### src/rtl/max_exp_batch_ctrl.sv
// Batch maximum-exponent controller: folds groups of 9 masked exponents into a running max.
// Optional operand counting is enabled by defining MAX_EXP_SKIP_CNT_EN.
module max_exp_batch_ctrl #(
    parameter int FP16_exp_width = 5
) (
    input  logic                              clk,
    input  logic                              rst_n,
    input  logic [3:0]                        cfg_groups,
    input  logic                              in_valid,
    output logic                              in_ready,
    input  logic [8:0]                        in_skip,
    input  logic [9*(FP16_exp_width+1)-1:0]   in_exp,
    output logic                              out_valid,
    input  logic                              out_ready,
    output logic [FP16_exp_width:0]           out_max_exp,
    output logic [7:0]                        out_cnt,
    output logic                              busy
);

    localparam int E = FP16_exp_width + 1;

    typedef enum logic [1:0] {IDLE, ACCUM, DONE} state_t;

    state_t         state_q;
    logic [4:0]     len_q;
    logic [4:0]     gcnt_q;
    logic [E-1:0]   max_q;
    logic           in_ready_q;
    logic           out_valid_q;
    logic           busy_q;

    logic [E-1:0]   grp_max_d;
    logic [4:0]     len_d;
    logic [4:0]     gcnt_d;
    logic           acc;

    function automatic logic [E-1:0] max_u(input logic [E-1:0] a, input logic [E-1:0] b);
        return (a > b) ? a : b;
    endfunction

    // Skipped operands contribute exponent 0, so they can never win the compare.
    always_comb begin
        grp_max_d = '0;
        for (int i = 0; i < 9; i++) begin
            if (!in_skip[i]) begin
                grp_max_d = max_u(grp_max_d, in_exp[i*E +: E]);
            end
        end
    end

    assign len_d  = (cfg_groups == 4'd0) ? 5'd16 : {1'b0, cfg_groups};
    assign gcnt_d = gcnt_q + 5'd1;
    assign acc    = in_valid && in_ready_q;

    always_ff @(posedge clk or negedge rst_n) begin
        if (!rst_n) begin
            state_q     <= IDLE;
            len_q       <= '0;
            gcnt_q      <= '0;
            max_q       <= '0;
            in_ready_q  <= 1'b1;
            out_valid_q <= 1'b0;
            busy_q      <= 1'b0;
        end else begin
            case (state_q)
                IDLE: begin
                    if (acc) begin
                        len_q  <= len_d;
                        max_q  <= grp_max_d;
                        gcnt_q <= 5'd1;
                        busy_q <= 1'b1;
                        if (len_d == 5'd1) begin
                            state_q     <= DONE;
                            out_valid_q <= 1'b1;
                            in_ready_q  <= 1'b0;
                        end else begin
                            state_q <= ACCUM;
                        end
                    end
                end
                ACCUM: begin
                    if (acc) begin
                        max_q  <= max_u(max_q, grp_max_d);
                        gcnt_q <= gcnt_d;
                        if (gcnt_d == len_q) begin
                            state_q     <= DONE;
                            out_valid_q <= 1'b1;
                            in_ready_q  <= 1'b0;
                        end
                    end
                end
                DONE: begin
                    // in_ready only returns on the cycle after the handshake.
                    if (out_ready) begin
                        state_q     <= IDLE;
                        out_valid_q <= 1'b0;
                        in_ready_q  <= 1'b1;
                        busy_q      <= 1'b0;
                        gcnt_q      <= '0;
                    end
                end
                default: begin
                    state_q     <= IDLE;
                    out_valid_q <= 1'b0;
                    in_ready_q  <= 1'b1;
                    busy_q      <= 1'b0;
                end
            endcase
        end
    end

`ifdef MAX_EXP_SKIP_CNT_EN
    logic [7:0] cnt_q;
    logic [3:0] grp_pop_d;

    function automatic logic [3:0] popcnt9(input logic [8:0] v);
        logic [3:0] s;
        s = '0;
        for (int i = 0; i < 9; i++) begin
            s = s + {3'b000, v[i]};
        end
        return s;
    endfunction

    assign grp_pop_d = popcnt9(~in_skip);

    // Maximum is 16 x 9 = 144, which fits 8 bits without saturation.
    always_ff @(posedge clk or negedge rst_n) begin
        if (!rst_n) begin
            cnt_q <= '0;
        end else if (acc) begin
            cnt_q <= (state_q == IDLE) ? {4'b0000, grp_pop_d} : cnt_q + {4'b0000, grp_pop_d};
        end
    end

    assign out_cnt = cnt_q;
`else
    assign out_cnt = '0;
`endif

    assign in_ready    = in_ready_q;
    assign out_valid   = out_valid_q;
    assign out_max_exp = max_q;
    assign busy        = busy_q;

endmodule
### config.mk
export PLATFORM = ihp-sg13g2
export DESIGN_NAME = max_exp_batch_ctrl
export DESIGN_NICKNAME = d
export VERILOG_FILES = /design/src/rtl/max_exp_batch_ctrl.sv
export SDC_FILE = /design/constraint.sdc
export NUM_CORES = 1
export LEC_CHECK = 0
export BUFFER_PORTS_ARGS = -buffer_cell sg13g2_buf_4
export CAP_MARGIN = 20
export CORE_ASPECT_RATIO = 1.4
export CORE_UTILIZATION = 53
export DETAILED_ROUTE_END_ITERATION = 8
export GPL_ROUTABILITY_DRIVEN = 1
export PLACE_DENSITY = 0.79
export SLEW_MARGIN = 20
export SYNTH_ARGS = -nofsm -noshare
export SYNTH_HDL_FRONTEND = slang
export SYNTH_SLANG_ARGS = --single-unit
### constraint.sdc
create_clock -name clk -period 4.3 [get_ports clk]
set_clock_uncertainty 0.05 [all_clocks]
set_input_delay 0 -clock clk [delete_from_list [all_inputs] [get_ports clk]]
set_output_delay 0 -clock clk [all_outputs]
set_load 0.01 [all_outputs]
# Word level (Yosys, flattened, before mapping)
# Cells that the tools add are included.
[word_totals]
elab_cells = 85
output_inout_bits = 17
regBits = 21
input_bits = 71
[classes]
addsub = 1
n_bitwise = 1
n_reduce_logical = 11
n_eq_ne = 10
muxes = 46
n_lt_le_gt_ge = 9
[ops]
columns = ["op", "count"]
rows = [
  ["6-bit two-way mux", 20],
  ["6-bit greater-than comparator", 9],
  ["5-bit two-way mux", 4],
  ["5-bit case mux with 3 select lines", 1],
  ["2-bit != test, second input constant", 6],
  ["6-bit case mux with 2 select lines", 1],
  ["4-bit AND reduction", 3],
  ["1-bit two-way mux", 11],
  ["2-bit two-way mux", 5],
  ["1-bit case mux with 3 select lines", 3],
  ["2-bit case mux with 3 select lines", 1],
  ["5-bit by 1-bit adder with 5-bit output, second input constant", 1],
  ["5-bit by 1-bit equality test with 1-bit output, second input constant", 1],
  ["5-bit equality test", 1],
  ["5-bit AND reduction", 1],
  ["4-bit logical NOT", 1],
  ["3-bit AND reduction", 1],
  ["3-bit nonzero test", 1],
  ["2-bit by 1-bit equality test with 1-bit output, second input constant", 1],
  ["2-bit equality test, second input constant", 1],
  ["2-bit logical NOT", 1],
  ["2-bit AND reduction", 1],
  ["2-bit nonzero test", 1],
  ["1-bit logical AND", 1],
  ["1-bit inverter", 1],
]

# Longest topological paths before layout
# Gate-level depths: netlist of run 1.
[logic_depth]
ltp_word = 29
depth_mapped = 37
ltp_nobuf = 27

# Worst setup path before layout of run 1
# Ideal clock, no wire load.
[synth_path]
kind = "input -> register"
from = "in in_exp[4]"
to = "reg max_q[2], in the netlist out_max_exp[2]"
t_arrival_ns = 4.441
required_ns = 4.128
slack_ns = -0.313
n_path_buf = 6
setup_time_ns = 0.122
path_stages = 33
cell_sequence = "inv_2 a221oi_1 nand2_1 o21ai_1 buf_4 mux2_1 a221oi_1 buf_4 mux2_1 a22oi_1 o21ai_1 buf_4 mux2_2 a221oi_1 or4_1 buf_4 a221oi_1 o21ai_1 nor4_2 nor2_2 a221oi_1 buf_4 or4_1 nand3_1 a21oi_2 mux2_1 a221oi_1 nand2_1 a221oi_1 o21ai_1 nand3_1 buf_4 mux2_1"
[synth_between]
elab_chain_cells = 28
elab_cells_between_ends = 32
cone_classes = "9 x order compare; 1 x eq/ne; 21 x mux; 1 x reduce/logical"
[synth_lines]
columns = ["item", "line", "source"]
rows = [
  ["from (decl)", "12", "input logic [9*(FP16_exp_width+1)-1:0] in_exp,"],
  ["6-bit two-way mux (*)", "45", "if (!in_skip[i]) begin"],
  ["6-bit greater-than comparator", "38", "return (a > b) ? a : b;"],
  ["6-bit two-way mux", "38", ""],
  ["6-bit two-way mux (*)", "45", ""],
  ["6-bit greater-than comparator", "38", ""],
  ["6-bit two-way mux", "38", ""],
  ["6-bit two-way mux (*)", "45", ""],
  ["6-bit greater-than comparator", "38", ""],
  ["(+12 left out)", "--", ""],
  ["6-bit two-way mux", "38", ""],
  ["6-bit two-way mux (*)", "45", ""],
  ["6-bit greater-than comparator", "38", ""],
  ["6-bit two-way mux", "38", ""],
  ["6-bit two-way mux (*)", "45", ""],
  ["6-bit greater-than comparator / 6-bit two-way mux (equally long branches)", "38", ""],
  ["2-bit != test (no source line) / 6-bit two-way mux (equally long branches)", "--", ""],
  ["4-bit AND reduction (no source line) / 6-bit case mux with 2 select lines (equally long branches)", "--", ""],
  ["to (signal assigned)", "69", "max_q <= grp_max_d;"],
  ["to (signal assigned)", "83", "max_q <= max_u(max_q, grp_max_d);"],
  ["to (decl)", "27", "logic [E-1:0] max_q;"],
]
# Every way passes the cells marked *; elsewhere a longest branch is shown, timed or not. The select of a mux whose other input is x is not followed.
# A chain may end at the register's enable or synchronous reset.

# Worst setup path after layout of run 1
[layout_path]
from = "in in_exp[4]"
to = "reg max_q[1], in the netlist out_max_exp[1]"
# Same word-level chain as after synthesis.

==> metrics.cfg, run 1 <==
[synthesis]
yosys.cell_count.top_type = inv_1
postSynth.topFlopCell = dfrbpq_1
compound_cell_area_share_of_the_yosys_netlist = 0.2422
cells_after_synthesis = 613
main_combinational_cell_family_by_area_after_synthesis = simple AND/OR/NAND/NOR gates
yosys.area_share.simple = 0.3682
synth-seq-cells = 21
synth_xor_area_frac = 0.01486
netlist_top_cells_area = dfrbpq_1, mux2_1, o21ai_1
sequential_element_share_of_the_synthesized_area = 0.1505
synth_top_area_frac = 0.1505
yosysTopAreaCell = dfrbpq_1
syn_avg_cell_area_um2 = 11.15
synth.top_cells.by_count = inv_1, nor2_1, o21ai_1, nand2_1, mux2_1
post_synth_mux_area_share = 0.1149
ys.warnings.count = 1
synth.cell_area_mm2 = 0.006837
netlist-cell-type-count = 36

[floorplan]
core_area_mm2 = 0.01264
start_util = 0.5410
io_pins = 88
rows = 35
fp.dieW_um = 131.0
floorplan.die_area_mm2 = 0.02219
well_tap_count = 0
die_height_um = 169.4

[grt]
grt_pass1_vias = 4520
grt_use_metal3 = 0.1138
grt_antenna_before_repair = 0
globalRouteOverflowTotal = 0
grt_use_metal2 = 0.3483
grt_pass1_wl_um = 28280
grt_max_degree = 9
globalRoute.busiestLayer = Metal2
metal4_usage = 0.003884
grt_util_all_layers = 0.1078

[drt]
via_count = 5275
postRouteWirelength_um = 17990
routed_wire_length_per_instance_um = 20.99
detail_route.first_pass.iterations = 4
drt.antenna.violating_nets = 0
drt-vias-per-instance = 6.155
drt-initial-drc-count = 455
drc = 0

[place]
place_congestion = 0.5104
detailedPlacementHpwl_um = 15120
io_buffers = 79
placed_cells_incl_taps = 816
post-place-ws_ns = -0.6270

[worst_hold_path]
worstHoldPathType = input port to register

[setup_path]
worst_path_most_repeated_cell = a221oi_1
cell_at_the_slowest_stage_of_the_critical_path = a221oi_1
kind_of_critical_path = input port to register
worstSetupEndpointType = register
critical_path.startpoint_type = input port
critical_path_peak_fanout = 6
required_ns = 4.32
cp.arrival_ns = 4.70
crit_path_max_incr_delay_ns = 0.23

[sta]
period_share = 1.086
achievable_freq_ghz = 0.2141
fin_crit_ns = 4.671
slew-limit-headroom = 0.8513
unrepaired_setup_endpoints_after_global_routing = yes
finalHoldViolCount = 0
tightest_slew_ns = 0.3729
max_fanout_violation_count = 0
fin_ws_ns = -0.3710
finalMaxSlewViolations = 0
finalSetupViolCount = 4

[layout]
antennaDiodeCount = 0
layout-drive-gt1-share = 0.1552
instances_no_fill = 857
nNetsFinal = 927
fillCellCount = 602
area.growth.synth_to_final_pct = 37.79

[power_and_ir_drop]
ir_drop_v = 0.003142
power_density_mw_per_mm2 = 151.7
p_leak_nw = 269.8

[clock_network]
clock_tree_from_tritoncts = done
clkLatencyLatePin_ns = 0.19
clock_buffers_created_by_tritoncts = 5
clkSinkCount = 21
clk_path_buf_depth = 2
cts_clock_pin_slew_for_the_worst_setup_and_hold_paths_ns = 0.05
cts_max_level = 2
ctsRootBufferMaster = buf_4

[run_status]
failed_checks = setup timing
outcome = complete, but fails checks

[flow_run]
max-cap-violations = 0

[kinds of logic after synthesis]
family,after synthesis
XOR/XNOR,7
other,1
buffers and inverters,105
AND/OR/NAND/NOR,278
multiplexers,43
AO/OA/AOI/OAI,158
flip-flops,21
[registers in the layout, indices dropped and copies added (netlist names)]
signal,flops
busy,1
gcnt_q,5
in_ready,1
len_q,5
out_max_exp,6
out_valid,1
state_q,2
[metal layers]
layer   wire length, um  part of all wire
Metal4             1791              0.10
Metal3             5622              0.31
Metal2            10560              0.59
Metal5               19            0.0011
[stage by stage]
stage / total power, W / util / hold slack (ns) / setup TNS [ns] / cell area [um^2]
6_report: 0.001429 / 0.7454 / 0.04552 / -1.448 / 9420
5_1_grt: 0.001526 / 0.7454 / 0.06875 / -3.037 / 9420
4_1_cts: 0.001393 / 0.7345 / 0.03121 / -1.070 / 9282
3_5_place_dp: 0.001269 / 0.7041 / 0.1486 / -2.507 / 8898
3_3_place_gp: 0.001240 / 0.7041 / 0.1489 / -1.496 / 8898
2_1_floorplan: 0.0009805 / - / 0.04701 / -0.7962 / 6913
[cells in the final DEF (no fill, tap or decap), drive strengths merged, types with 18 or more instances in the layout]
master,count
a22oi,25
o21ai,60
buf,267
nand3,21
dfrbpq,21
inv,69
and2,18
nand2,59
a221oi,22
nor2,63
mux2,43
a21oi,38
nand2b,22
[report_power, final]
| group | internal [W] | switching, W | total [W] |
|---|---|---|---|
| registers | 0.000388 | 0.0000533 | 0.000441 |
| clock network | 0.0000449 | 0.0000454 | 0.0000904 |
| logic | 0.000460 | 0.000437 | 0.000897 |
| total | 0.000893 | 0.000536 | 0.00143 |
[cell type report]
class	count	area (um^2)	area share
Tie cell	8	58.06	0.006163
Inverter	66	368.3	0.03910
Clock inverter	3	16.33	0.001733
Sequential cell	21	1029	0.1092
Clock buffer	5	72.58	0.007704
Timing Repair Buffer	268	2765	0.2935
Multi-Input combinational cell	486	5111	0.5426
[worst max-delay path: cells and delay by family]
family / cells / cell delay [ns]
AO/OA/AOI/OAI: 14 / 1.95
buffers and inverters: 11 / 1.15
multiplexers: 5 / 0.84
AND/OR/NAND/NOR: 7 / 0.73
[final timing paths]
kind / startpoint / end / slack, ns / cells past startpoint
setup / recovery: in_exp[4] / out_max_exp[1] / -0.37 / 37
hold / removal: in_valid / out_max_exp[5] / 0.05 / 3
max in group asynchronous: rst_n / len_q[2] / 3.57 / 3
setup reg to reg: out_max_exp[0] / out_max_exp[0] / 2.76 / 12
min in group asynchronous: rst_n / out_max_exp[5] / 0.34 / 2
hold reg to reg: out_max_exp[5] / out_max_exp[5] / 0.28 / 2
[repair_timing]
item / 4_1_cts / 5_1_grt
endpoints found under the hold margin: 11 / 0
setup endpoints to repair: 4 / 5
hold buffers: 6 / 0
gates resized for setup: 11 / 11
setup buffers: 18 / 11
pin swaps: 26 / 14
No activity file was read; power rests on OpenSTA's default activity.
==> inputs of run 2 (changes only) <==
Settings changed: SKIP_CTS_REPAIR_TIMING set to 1.
==> run 2 against run 1 <==
Effect of this change: the flow still finishes with violations (setup timing); total power decreased by 1.3%; first-iteration DRC count decreased by 4.2%; hold slack improved by 0.0011 ns; fmax decreased by 0.50%; critical endpoint unchanged.
==> metrics.cfg, run 2 (same netlist as run 1, synthesis figures left out) <==
[worst_hold_path]
worstHoldPathType = input port to register  ; unchanged
whs_path_depth = 3  ; unchanged
worst_hold_launch = in_valid  ; unchanged
holdPathEnd = out_max_exp[5]  ; unchanged

[flow_run]
max-cap-violations = 0  ; unchanged

[layout]
instances_no_fill = 845  ; was 857
fillCellCount = 616  ; was 602
seq_area_mm2 = 0.001029  ; unchanged
leading_cell_types_in_the_layout_fill_and_taps_excluded = buf_1, buf_4, inv_1, nor2_1, o21ai_1  ; unchanged
antennaDiodeCount = 0  ; unchanged
nNetsFinal = 915  ; was 927
largest_register_ffs = 6  ; unchanged
multi_input_comb_area_mm2 = 0.005102  ; was 0.005111 mm^2
area.growth.synth_to_final_pct = 36.20  ; was 37.79%
layout-drive-gt1-share = 0.1538  ; was 0.1552
mostFrequentLayoutCell = buf_1  ; unchanged

[grt]
globalRouteOverflowTotal = 0  ; unchanged
grt_pass1_vias = 4432  ; was 4520
grt_max_degree = 9  ; unchanged
grt_util_all_layers = 0.1040  ; was 0.1078
grt_pass1_wl_um = 27350  ; was 28280 um
grt_antenna_before_repair = 0  ; unchanged

[setup_path]
required_ns = 4.32  ; about the same
cell_at_the_slowest_stage_of_the_critical_path = nor4_2  ; was a221oi_1
kind_of_critical_path = input port to register  ; unchanged
worst_path_most_repeated_cell = a221oi_1  ; unchanged
regToRegStartpoint = state_q[1]  ; was out_max_exp[0]
regToRegSetupSlack_ns = 2.76  ; about the same
crit_path_max_incr_delay_ns = 0.22  ; was 0.23 ns
critical_path_peak_fanout = 8  ; was 6
worstRegToRegCells = 9  ; was 12
worstSetupEndpointType = register  ; unchanged
crit-reg2reg-capture = out_max_exp[1]  ; was out_max_exp[0]
critical_path.startpoint_type = input port  ; unchanged
cp.arrival_ns = 4.72  ; was 4.70 ns

[sta]
achievable_freq_ghz = 0.2130  ; was 0.2141 GHz
slew-limit-headroom = 0.8557  ; was 0.8513
fin_crit_ns = 4.694  ; was 4.671 ns
tightest_slew_ns = 0.3618  ; was 0.3729 ns
unrepaired_setup_endpoints_after_global_routing = yes  ; unchanged
finalSetupViolCount = 4  ; unchanged
finalMaxSlewViolations = 0  ; unchanged
period_share = 1.092  ; was 1.086
finalHoldViolCount = 0  ; unchanged
finalSetupTns_ns = -1.538  ; was -1.448 ns
fin_ws_ns = -0.3942  ; was -0.3710 ns
max_fanout_violation_count = 0  ; unchanged

[drt]
detail_route.first_pass.iterations = 4  ; unchanged
drt-initial-drc-count = 436  ; was 455
drt-vias-per-instance = 6.143  ; was 6.155
drt.antenna.violating_nets = 0  ; unchanged
via_count = 5191  ; was 5275
postRouteWirelength_um = 17860  ; was 17990 um
drc = 0  ; unchanged
routed_wire_length_per_instance_um = 21.13  ; was 20.99 um

[power_and_ir_drop]
p_leak_nw = 275.0  ; was 269.8 nW
power_density_mw_per_mm2 = 151.4  ; was 151.7 mW/mm^2
power.total_w = 0.001410  ; was 0.001429 W
ir_drop_v = 0.003012  ; was 0.003142 V

[run_status]
outcome = complete, but fails checks  ; unchanged
failed_checks = setup timing  ; unchanged

[floorplan]
core_area_mm2 = 0.01264  ; unchanged
rows = 35  ; unchanged
floorplan.die_area_mm2 = 0.02219  ; unchanged
start_util = 0.5410  ; unchanged
fp.dieW_um = 131.0  ; unchanged
die_height_um = 169.4  ; unchanged
well_tap_count = 0  ; unchanged
io_pins = 88  ; unchanged

[clock_network]
ctsRootBufferMaster = buf_4  ; unchanged
clkSinkCount = 21  ; unchanged
clk_path_buf_depth = 2  ; unchanged
clock_tree_from_tritoncts = done  ; unchanged
clkLatencyLatePin_ns = 0.19  ; about the same
clock_buffers_created_by_tritoncts = 5  ; unchanged
cts_clock_pin_slew_for_the_worst_setup_and_hold_paths_ns = 0.05  ; about the same
cts_max_level = 2  ; unchanged

[place]
detailedPlacementHpwl_um = 15120  ; unchanged
place_congestion = 0.5104  ; unchanged
post-place-ws_ns = -0.6270  ; unchanged
io_buffers = 79  ; unchanged
placed_cells_incl_taps = 816  ; unchanged

run 2: critical path, delay by kind of cell:
family,cells,cell delay (ns)
AOI/OAI and AO/OA,12,1.87
and+or+nand+nor,11,1.34
buffers and inverters,10,0.94
muxes,3,0.56
run 2: through the flow:
step	util	cell area, um^2	hold slack, ns
after global placement	0.7041	8898	0.1489
after detailed placement	0.7041	8898	0.1486
after CTS	0.7111	8987	-0.04899
after global routing	0.7368	9312	0.06040
final	0.7368	9312	0.04666
after floorplan	-	6913	0.04701
run 2: cell type report:
| cell class | instances | share of cell area |
|---|---|---|
| multi-input combinational | 486 | 0.5479 |
| clock inverter | 3 | 0.001754 |
| clock buffer | 5 | 0.007794 |
| timing repair buffer | 256 | 0.2862 |
| sequential | 21 | 0.1105 |
| inverter | 66 | 0.03956 |
| tie | 8 | 0.006235 |
run 2: power by group:
group	total (W)	switching [W]	internal, W
Combinational	0.000880	0.000430	0.000449
Clock	0.0000897	0.0000446	0.0000449
Sequential	0.000440	0.0000526	0.000388
run 2: worst max-delay path by stage:
stage,slack [ns],to,start
2_1_floorplan,-0.22,out_max_exp[2],in_exp[4]
3_3_place_gp,-0.38,out_max_exp[3],in_exp[4]
3_5_place_dp,-0.63,out_max_exp[1],in_exp[4]
4_1_cts,-0.43,out_max_exp[1],in_exp[4]
5_1_grt,-0.75,out_max_exp[2],in_exp[4]
6_report,-0.39,out_max_exp[1],in_exp[4]
run 2: per-layer routing:
metal | share of wire | GRT usage | wire length, um | vias to the layer above
Metal1 | - | - | - | 2620
Metal2 | 0.59 | 0.3328 | 10540 | 2292
Metal3 | 0.32 | 0.1115 | 5683 | 279
Metal4 | 0.091 | 0.004532 | 1633 | 0
Metal5 | 0 | 0 | 0 | -
==> inputs of run 3 (changes only) <==
Settings changed: CORE_UTILIZATION 53 to 41, PLACE_DENSITY 0.79 to not set.
==> run 3 against run 2 <==
Effect of this change: fmax fell by 1.2%; the run still ends with setup timing unresolved; largest cell class unchanged; global-route usage fell by 1.7 points; combinational power fell by 3.2%; sequential power barely moved; critical endpoint is now out_max_exp[2]; via count fell by 5.1%; flip-flop and latch count did not move; sequential share of layout area rose by 0.30 points; routed wire length fell by 2.1%.
==> metrics.cfg, run 3 (same netlist as run 1, synthesis figures left out) <==
[floorplan]
start_util = 0.4168  ; was 0.5410
rows = 40  ; was 35
floorplan.die_area_mm2 = 0.02707  ; was 0.02219 mm^2
fp.dieW_um = 144.1  ; was 131.0 um
core_area_mm2 = 0.01640  ; was 0.01264 mm^2
die_height_um = 187.8  ; was 169.4 um
well_tap_count = 0  ; unchanged
io_pins = 88  ; unchanged

[drt]
drt-vias-per-instance = 5.954  ; was 6.143
drc = 0  ; unchanged
drt-initial-drc-count = 386  ; was 436
routed_wire_length_per_instance_um = 21.14  ; was 21.13 um
postRouteWirelength_um = 17490  ; was 17860 um
detail_route.first_pass.iterations = 4  ; unchanged
via_count = 4924  ; was 5191
drt.antenna.violating_nets = 0  ; unchanged

[setup_path]
critical_path_peak_fanout = 7  ; was 8
cp.arrival_ns = 4.72  ; about the same
critical_path.startpoint_type = input port  ; unchanged
required_ns = 4.27  ; was 4.32 ns
worst_path_most_repeated_cell = a221oi_1  ; unchanged
crit_path_max_incr_delay_ns = 0.25  ; was 0.22 ns
kind_of_critical_path = input port to register  ; unchanged
cell_at_the_slowest_stage_of_the_critical_path = nor4_2  ; unchanged
worstSetupEndpointType = register  ; unchanged

[power_and_ir_drop]
power_frac_comb = 0.595  ; was 0.624
p_leak_nw = 497.1  ; was 275.0 nW
ir_drop_v = 0.002035  ; was 0.003012 V
power_frac_seq = 0.308  ; was 0.312
net-switching-power_w = 0.0005188  ; was 0.0005274 W
power_density_mw_per_mm2 = 157.9  ; was 151.4 mW/mm^2
clockPowerShare = 0.097  ; was 0.064
switching_fraction_of_total_power = 0.3623  ; was 0.3741
power.internal_w = 0.0009129  ; was 0.0008820 W

[flow_run]
max-cap-violations = 0  ; unchanged

[layout]
antennaDiodeCount = 0  ; unchanged
final_util = 0.5529  ; was 0.7368
largest_register_ffs = 6  ; unchanged
layout.cell_area.non_filler_mm2 = 0.009068  ; was 0.009312 mm^2
nNetsFinal = 897  ; was 915
mostFrequentLayoutCell = buf_1  ; unchanged
layout-drive-gt1-share = 0.1524  ; was 0.1538
instances_no_fill = 827  ; was 845
area.growth.synth_to_final_pct = 32.64  ; was 36.20%
leading_cell_types_in_the_layout_fill_and_taps_excluded = buf_1, buf_4, inv_1, nor2_1, o21ai_1  ; unchanged

[sta]
finalHoldViolCount = 0  ; unchanged
unrepaired_setup_endpoints_after_global_routing = yes  ; unchanged
max_fanout_violation_count = 0  ; unchanged
achievable_freq_ghz = 0.2104  ; was 0.2130 GHz
fin_ws_ns = -0.4529  ; was -0.3942 ns
tightest_slew_ns = 0.3903  ; was 0.3618 ns
hold_ws_ns = 0.01113  ; was 0.04666 ns
finalMaxSlewViolations = 0  ; unchanged
finalSetupTns_ns = -1.729  ; was -1.538 ns
slew-limit-headroom = 0.8444  ; was 0.8557
period_share = 1.105  ; was 1.092
finalSetupViolCount = 4  ; unchanged
fin_crit_ns = 4.753  ; was 4.694 ns

[clock_network]
clkSinkCount = 21  ; unchanged
clkLatencyLatePin_ns = 0.14  ; was 0.19 ns
ctsRootBufferMaster = buf_8  ; was buf_4
clock_tree_from_tritoncts = done  ; unchanged
cts_max_level = 2  ; unchanged
clk_path_buf_depth = 2  ; unchanged
cts_clock_pin_slew_for_the_worst_setup_and_hold_paths_ns = 0.03  ; was 0.05 ns
clock_buffers_created_by_tritoncts = 5  ; unchanged

[grt]
grt_pass1_vias = 4718  ; was 4432
grt_max_degree = 9  ; unchanged
grt_use_metal3 = 0.1089  ; was 0.1115
grt_use_metal2 = 0.2567  ; was 0.3328
grt_antenna_before_repair = 0  ; unchanged
globalRoute.busiestLayer = Metal2  ; unchanged
grt_util_all_layers = 0.08723  ; was 0.1040
metal4_usage = 0.002697  ; was 0.004532
globalRouteOverflowTotal = 0  ; unchanged
grt_pass1_wl_um = 28870  ; was 27350 um

[place]
io_buffers = 79  ; unchanged
place_congestion = 0.5379  ; was 0.5104
detailedPlacementHpwl_um = 15210  ; was 15120 um
placed_cells_incl_taps = 806  ; was 816
postPlaceCellArea_mm2 = 0.008784  ; was 0.008898 mm^2

[run_status]
failed_checks = setup timing  ; unchanged
outcome = complete, but fails checks  ; unchanged

[worst_hold_path]
worstHoldPathType = input port to register  ; unchanged

[run 3: changes by cell type in the layout (fill, tap and decap cells not counted), moves of 2 or more]
cell / change
a21oi_1: +2
buf_4: -3
buf_1: -12
a21oi_2: -2
dlygate4sd3_1: -5
buf_2: +3
[run 3: power by group through the flow]
| stage | Clock [W] | Combinational, W | Sequential, W |
|---|---|---|---|
| global route | 0.000149 | 0.000942 | 0.000450 |
| finish | 0.000139 | 0.000852 | 0.000441 |
| global placement | 0 | 0.000793 | 0.000442 |
| detailed placement | 0 | 0.000813 | 0.000443 |
| floorplan | 0 | 0.000549 | 0.000431 |
| CTS | 0.000142 | 0.000818 | 0.000442 |
[run 3: final cells by class]
cell class,instances,area (um^2)
Clock buffer,5,117.9
Clock inverter,3,16.33
Fill cell,1032,7334
Inverter,66,362.9
Multi-Input combinational cell,486,5095
Sequential cell,21,1029
Tie cell,8,58.06
Timing Repair Buffer,238,2390
[run 3: layer usage]
layer   vias up  wire length [um]
Metal5        -                 0
Metal4        0              1045
Metal2     2151             10190
Metal3      187              6248
Metal1     2586                 -
[run 3: worst max-delay path: cells and delay by family]
kind / cells / cell delay [ns]
AOI/OAI and AO/OA: 13 / 1.98
and+or+nand+nor: 8 / 0.89
buffers and inverters: 10 / 1.03
muxes: 5 / 0.82
[run 3: through the flow]
step	total power [W]	setup slack, ns
finish	0.001432	-0.4529
CTS	0.001401	-0.4753
global route	0.001540	-0.8442
detailed placement	0.001256	-0.6169
global placement	0.001235	-0.4201
floorplan	0.0009805	-0.2239
[run 3: worst paths after layout]
path,start,endpoint,slack (ns),cells past startpoint
worst max-delay path,in_exp[4],out_max_exp[2],-0.45,36
worst min register to register,busy,busy,0.27,2
max in group asynchronous,rst_n,in_ready,3.65,3
min in group asynchronous,rst_n,len_q[3],0.02,1
worst min-delay path,cfg_groups[1],len_q[1],0.01,2
worst max register to register,out_max_exp[0],out_max_exp[2],2.75,11
